--- src/rtl/edge_pulse_gen.sv ---
`default_nettype none
// ============================================================================
// Module      : edge_pulse_gen
// Description : Synchronizes a raw asynchronous input, debounces it, and
//               emits one-cycle pulses on accepted rising/falling edges
//               together with the debounced level.
// Revision    : 1.0 - initial release
// ============================================================================
module edge_pulse_gen #(
    parameter int unsigned DEBOUNCE_CYCLES = 4
) (
    input  logic iClk,
    input  logic iReset,
    input  logic iSenal,
    input  logic iEn,
    output logic oFlancosP,
    output logic oFlancosN,
    output logic oFlancosX,
    output logic oNivel
);

    // Terminal count: the input must disagree with the accepted level for
    // this many consecutive cycles, counted from zero, before it is taken.
    localparam logic [7:0] C_CNT_MAX = 8'(DEBOUNCE_CYCLES - 1);

    logic       r_s1;
    logic       r_s2;
    logic       r_lvl;
    logic [7:0] r_cnt;
    logic       r_pulseP;
    logic       r_pulseN;

    logic       w_differs;
    logic       w_accept;
    logic [7:0] w_cntNext;
    logic       w_lvlNext;
    logic       w_pulsePNext;
    logic       w_pulseNNext;

    // Two-flop synchronizer; keeps sampling even while detection is disabled.
    always_ff @(posedge iClk or negedge iReset) begin
        if (!iReset) begin
            r_s1 <= 1'b0;
            r_s2 <= 1'b0;
        end else begin
            r_s1 <= iSenal;
            r_s2 <= r_s1;
        end
    end

    assign w_differs = r_s2 ^ r_lvl;
    // ">=" rather than "==" so a corrupted count can never run past the
    // terminal value and wrap.
    assign w_accept  = iEn & w_differs & (r_cnt >= C_CNT_MAX);

    // Debounce next-state: clear on agreement or disable, count while the
    // input disagrees, accept the new level when the count is exhausted.
    always_comb begin
        w_cntNext    = 8'd0;
        w_lvlNext    = r_lvl;
        w_pulsePNext = 1'b0;
        w_pulseNNext = 1'b0;
        if (iEn && w_differs) begin
            if (w_accept) begin
                w_cntNext    = 8'd0;
                w_lvlNext    = r_s2;
                w_pulsePNext = r_s2;
                w_pulseNNext = ~r_s2;
            end else begin
                w_cntNext = r_cnt + 8'd1;
            end
        end
    end

    // Debounce counter, accepted level and registered edge pulses.
    always_ff @(posedge iClk or negedge iReset) begin
        if (!iReset) begin
            r_cnt    <= 8'd0;
            r_lvl    <= 1'b0;
            r_pulseP <= 1'b0;
            r_pulseN <= 1'b0;
        end else begin
            r_cnt    <= w_cntNext;
            r_lvl    <= w_lvlNext;
            r_pulseP <= w_pulsePNext;
            r_pulseN <= w_pulseNNext;
        end
    end

    assign oFlancosP = r_pulseP;
    assign oFlancosN = r_pulseN;
    assign oFlancosX = r_pulseP | r_pulseN;
    assign oNivel    = r_lvl;

endmodule
`default_nettype wire

--- config.mk ---
export PLATFORM = ihp-sg13g2
export DESIGN_NAME = edge_pulse_gen
export DESIGN_NICKNAME = d
export VERILOG_FILES = /design/src/rtl/edge_pulse_gen.sv
export SDC_FILE = /design/constraint.sdc
export NUM_CORES = 1
export LEC_CHECK = 0
export BUFFER_PORTS_ARGS = -buffer_cell sg13g2_buf_1
export CORE_AREA = 20 20 83 86
export DETAILED_ROUTE_END_ITERATION = 10
export DIE_AREA = 0 0 103 106
export PLACE_DENSITY_LB_ADDON = 0.25
export SLEW_MARGIN = 20
export SYNTH_ARGS = -nofsm -noshare
export SYNTH_HDL_FRONTEND = slang
export SYNTH_SLANG_ARGS = --single-unit
--- constraint.sdc ---
create_clock -name iClk -period 0.8 [get_ports iClk]
set_input_delay 0.16 -clock iClk [delete_from_list [all_inputs] [get_ports iClk]]
set_output_delay 0.16 -clock iClk [all_outputs]
set_load 0.01 [all_outputs]
After elaboration in Yosys (flattened, before gate mapping)
Cells that the tools add are included.
{"block": "classes", "n_bitwise": 5, "addsub": 1, "order_cmp": 1, "n_reduce_logical": 2, "muxes": 6}
{"cell": "$mux W8", "n": 2}
{"cell": "$add A8 B1 Y8 const B", "n": 1}
{"cell": "$ge A8 B2 Y1 const B", "n": 1}
{"cell": "$mux W1", "n": 4}
{"cell": "$and A1 B1 Y1", "n": 2}
{"cell": "$reduce_and A2 Y1", "n": 1}
{"cell": "$logic_and A1 B1 Y1", "n": 1}
{"cell": "$not A1 Y1", "n": 1}
{"cell": "$or A1 B1 Y1", "n": 1}
{"cell": "$xor A1 B1 Y1", "n": 1}
{"block": "word_totals", "wordCells": 21, "in_bits": 4, "regBits": 13, "out_inout_bits": 4}

Depth between registers and ports, before layout
{"block": "logic_depth", "depth_word": 5, "ltp_mapped": 2, "ltp_nobuf": 2}

Least setup slack after synthesis
OpenSTA, ideal clock, no wires.
{"block": "synth_path", "path_kind": "reg-to-reg", "startpoint": "reg r_cnt[0]", "endpoint": "reg r_lvl (netlist: oNivel)", "required_ps": 681, "path_stages_with_launch": 3, "n_path_buf": 0, "period_less_slack_ps": 570, "setup_time_ps": 119, "arrival_ps": 451, "setup_slack_ps": 230, "path_cell_list": "dfrbpq_1 -> nand3_1 -> mux2_1"}
{"block": "synth_via", "elab_chain_cells": 3}
{"element": "start, declared", "line": "29", "rtl": "logic [7:0] r_cnt;"}
{"element": "start signal, assigned", "line": "83", "rtl": "r_cnt <= w_cntNext;"}
{"element": "$ge A8 B2 Y1", "line": "54", "rtl": "assign w_accept = iEn & w_differs & (r_cnt >= C_CNT_MAX);"}
{"element": "$and A1 B1 Y1", "line": "54"}
{"element": "$reduce_and A2 Y1 (no source line)"}
{"element": "end signal, assigned", "line": "84", "rtl": "r_lvl <= w_lvlNext;"}
{"element": "end, declared", "line": "28", "rtl": "logic r_lvl;"}
No other way between the ends.
A chain may end at the register's enable or synchronous reset.

Worst setup path after layout
{"block": "layout_path", "startpoint": "reg r_pulseP (netlist: oFlancosP)", "endpoint": "out oFlancosX"}
{"block": "layout_via", "elab_chain_cells": 1}
{"element": "start, declared", "line": "30", "rtl": "logic r_pulseP;"}
{"element": "start signal, assigned", "line": "85", "rtl": "r_pulseP <= w_pulsePNext;"}
{"element": "$or A1 B1 Y1", "line": "92", "rtl": "assign oFlancosX = r_pulseP | r_pulseN;"}
{"element": "end, declared", "line": "18", "rtl": "output logic oFlancosX,"}
No other way between the ends.

==> impl_metrics.json <==
{
  "io_buffers": 7,
  "path_class": "reg2out",
  "syn_area_sq_um": 461,
  "floorplan.tapcells": 0,
  "fp.dieArea_sq_um": 10900,
  "min-delay-path-class": "in2reg",
  "ant_cells": 0,
  "tritoncts_num_sinks": 7,
  "grt-busiest-layer": "Metal3",
  "register_bit_total_from_synthesis": 7,
  "cts_max_level": 1,
  "maxSlewViolCount": 0,
  "transition_time_at_the_pin_with_the_least_slew_margin_ps": 186,
  "crit_path_max_fanout": 2,
  "synth_seq_area_share": 0.744,
  "power_leakage_uw": 0.201,
  "hold_violations": 0,
  "floorplan.die.width_um": 103,
  "postRouteWirelength_um": 670,
  "setup_tns_ps": 0,
  "max_freq_mhz": 1490,
  "post-cts-setup-buffer-count": 0,
  "synth_nets": 23,
  "drv_fanout": 0,
  "total_via_count_after_detailed_routing": 157,
  "nets": 35,
  "num_io_pins": 8,
  "clock-skew-final_ps": 4.00,
  "cap_viol_max_count": 0,
  "postLayoutCellArea_sq_um": 544,
  "antenna_found_initial": 0,
  "first_global_vias": 183,
  "crit_path_start_kind": "flop",
  "finalWeightedCongestion": 0.493,
  "cts_repair_resize_count": 0,
  "yosysWarningCount": 1,
  "setup_violations": 0,
  "final-seq-area_sq_um": 343,
  "gr-total-overflow": 0,
  "syn-mean-instance-area_sq_um": 24.3,
  "die_h_um": 106,
  "timing.reg2reg.worst_path_depth": 2,
  "synthDominantAreaCellType": "sg13g2_dfrbpq_1",
  "grt_first_pass_wirelength_mm": 1.09,
  "holdPathEnd": "r_s1$_DFF_PN0_",
  "hold_path_startpoint": "iSenal",
  "grt_util_all_layers": 0.0108,
  "clk_transition_reported_paths_ps": 50,
  "detail_route.vias_per_cell": 5.23,
  "row_count": 16,
  "ir_worst_vdd_mv": 2.25,
  "outcome": "finished, final reports clean",
  "most-common-layout-cells": "7 x sg13g2_buf_1, 7 x sg13g2_dfrbpq_1, 4 x sg13g2_inv_1, 4 x sg13g2_nor3_1, 3 x sg13g2_buf_2",
  "dr.pass1.iters": 2,
  "clkLatencyLatePin_ps": 150,
  "final.fill_count": 285,
  "cts-root-to-sink-buffers": 2,
  "holdPathStages": 1,
  "yosys.cell_types.count": 7,
  "worst_ep_arrival_time_ps": 510,
  "use_metal3": 0.0270,
  "grt_start_max_net_pins": 8,
  "routed_wire_length_per_instance_um": 22.3,
  "multi_input_area_sq_um": 102,
  "dpl-instance-area_sq_um": 512,
  "syn_inst": 19,
  "crit_required_ps": 640,
  "grt_setup_unrepaired": "no",
  "synth_top_cell_area_share": 0.744,
  "hold_buffers": 0,
  "synthTopCellsByArea": "sg13g2_dfrbpq_1 74%, sg13g2_nor3_1 7.9%, sg13g2_xnor2_1 6.3%",
  "core_area_sq_um": 3770,
  "antenna_violating_nets_post_route": 0,
  "cts_tree": "done",
  "floorplan.initialDensity": 0.122,
  "critical_path.reg2reg.startpoint": "r_cnt[0]$_DFF_PN0_",
  "drive_above_1_share": 0.100,
  "synthToLayoutAreaGrowth_pct": 18.1,
  "cts-root-buf": "sg13g2_buf_2",
  "pwr_density_cell_nw_per_um2": 1320,
  "reg2reg_slack_ps": 170,
  "drt_drc_violations_left": 0,
  "final_period_minus_worst_setup_slack_ps": 671,
  "remaining_max_slew_budget_at_the_tightest_pin": 0.926,
  "endpoint_type_of_the_worst_setup_path": "output pin",
  "end_of_the_worst_register_to_register_path": "oNivel$_DFFE_PN0P_",
  "global_route.usage.metal4": 0,
  "numCtsBuffers": 3,
  "drtIter0Drc": 1,
  "globalRoutemetal2Util": 0.0138,
  "fin_crit_sh": 0.839
}
[critical path, cell delays in order (launching register included)]
cell and delay [ps]:
sg13g2_dfrbpq_1 180, sg13g2_or2_1 100, sg13g2_buf_1 90
[per-layer routing]
metal	share of wire	vias up	wire length, um
Metal5	0	-	0
Metal4	0	0	0
Metal3	0.68	0	453
Metal2	0.32	67	217
Metal1	-	90	-
[through the flow]
stage / worst slack (ps) / hold slack [ps] / utilization / instances / power [uW]
global placement: 168 / 184 / 0.136 / 26 / 573
detailed placement: 143 / 185 / 0.136 / 26 / 572
global route: 86.7 / 76.1 / 0.144 / 30 / 743
finish: 129 / 89.2 / 0.144 / 30 / 718
floorplan: 230 / 184 / - / 19 / 551
CTS: 122 / 84.1 / 0.144 / 30 / 724
[registers in the layout, summed over array words and instances (netlist names)]
| register | count |
|---|---|
| r_s1 | 1 |
| oNivel | 1 |
| r_cnt | 2 |
| oFlancosP | 1 |
| oFlancosN | 1 |
| r_s2 | 1 |
[cell usage after synthesis]
master,number
sg13g2_or2_1,1
sg13g2_nand3_1,1
sg13g2_dfrbpq_1,7
sg13g2_xnor2_1,2
sg13g2_nor3_1,4
sg13g2_inv_1,3
sg13g2_mux2_1,1
[how the worst max path moves through the flow]
stage / cells past startpoint / endpoint / slack, ps / startpoint
detailed placement: 3 / oNivel$_DFFE_PN0P_ / 140 / iEn
global placement: 3 / oNivel$_DFFE_PN0P_ / 170 / iEn
CTS: 2 / oFlancosX / 120 / oFlancosP$_DFF_PN0_
finish: 2 / oFlancosX / 130 / oFlancosP$_DFF_PN0_
global route: 2 / oFlancosX / 90 / oFlancosP$_DFF_PN0_
floorplan: 2 / oNivel$_DFFE_PN0P_ / 230 / r_cnt[0]$_DFF_PN0_
[cell type report]
class / instances / share of cell area
Sequential cell: 7 / 0.630
Clock buffer: 3 / 0.0500
Inverter: 3 / 0.0300
Clock inverter: 1 / 0.0100
Timing Repair Buffer: 7 / 0.0933
Multi-Input combinational cell: 9 / 0.187
[cell families after synthesis]
group / count (synthesis) / share of synthesized area
DFF: 7 / 0.744
muxes: 1 / 0.0394
and+or+nand+nor: 6 / 0.118
buffers and inverters: 3 / 0.0354
xor gates and xnor gates: 2 / 0.0630
[power by group]
part	switching, uW	total [uW]	internal (uW)
Clock	74.1	152	77.6
Sequential	16.0	522	506
Combinational	22.1	43.8	21.7
Power figures use the tool's default switching activity.
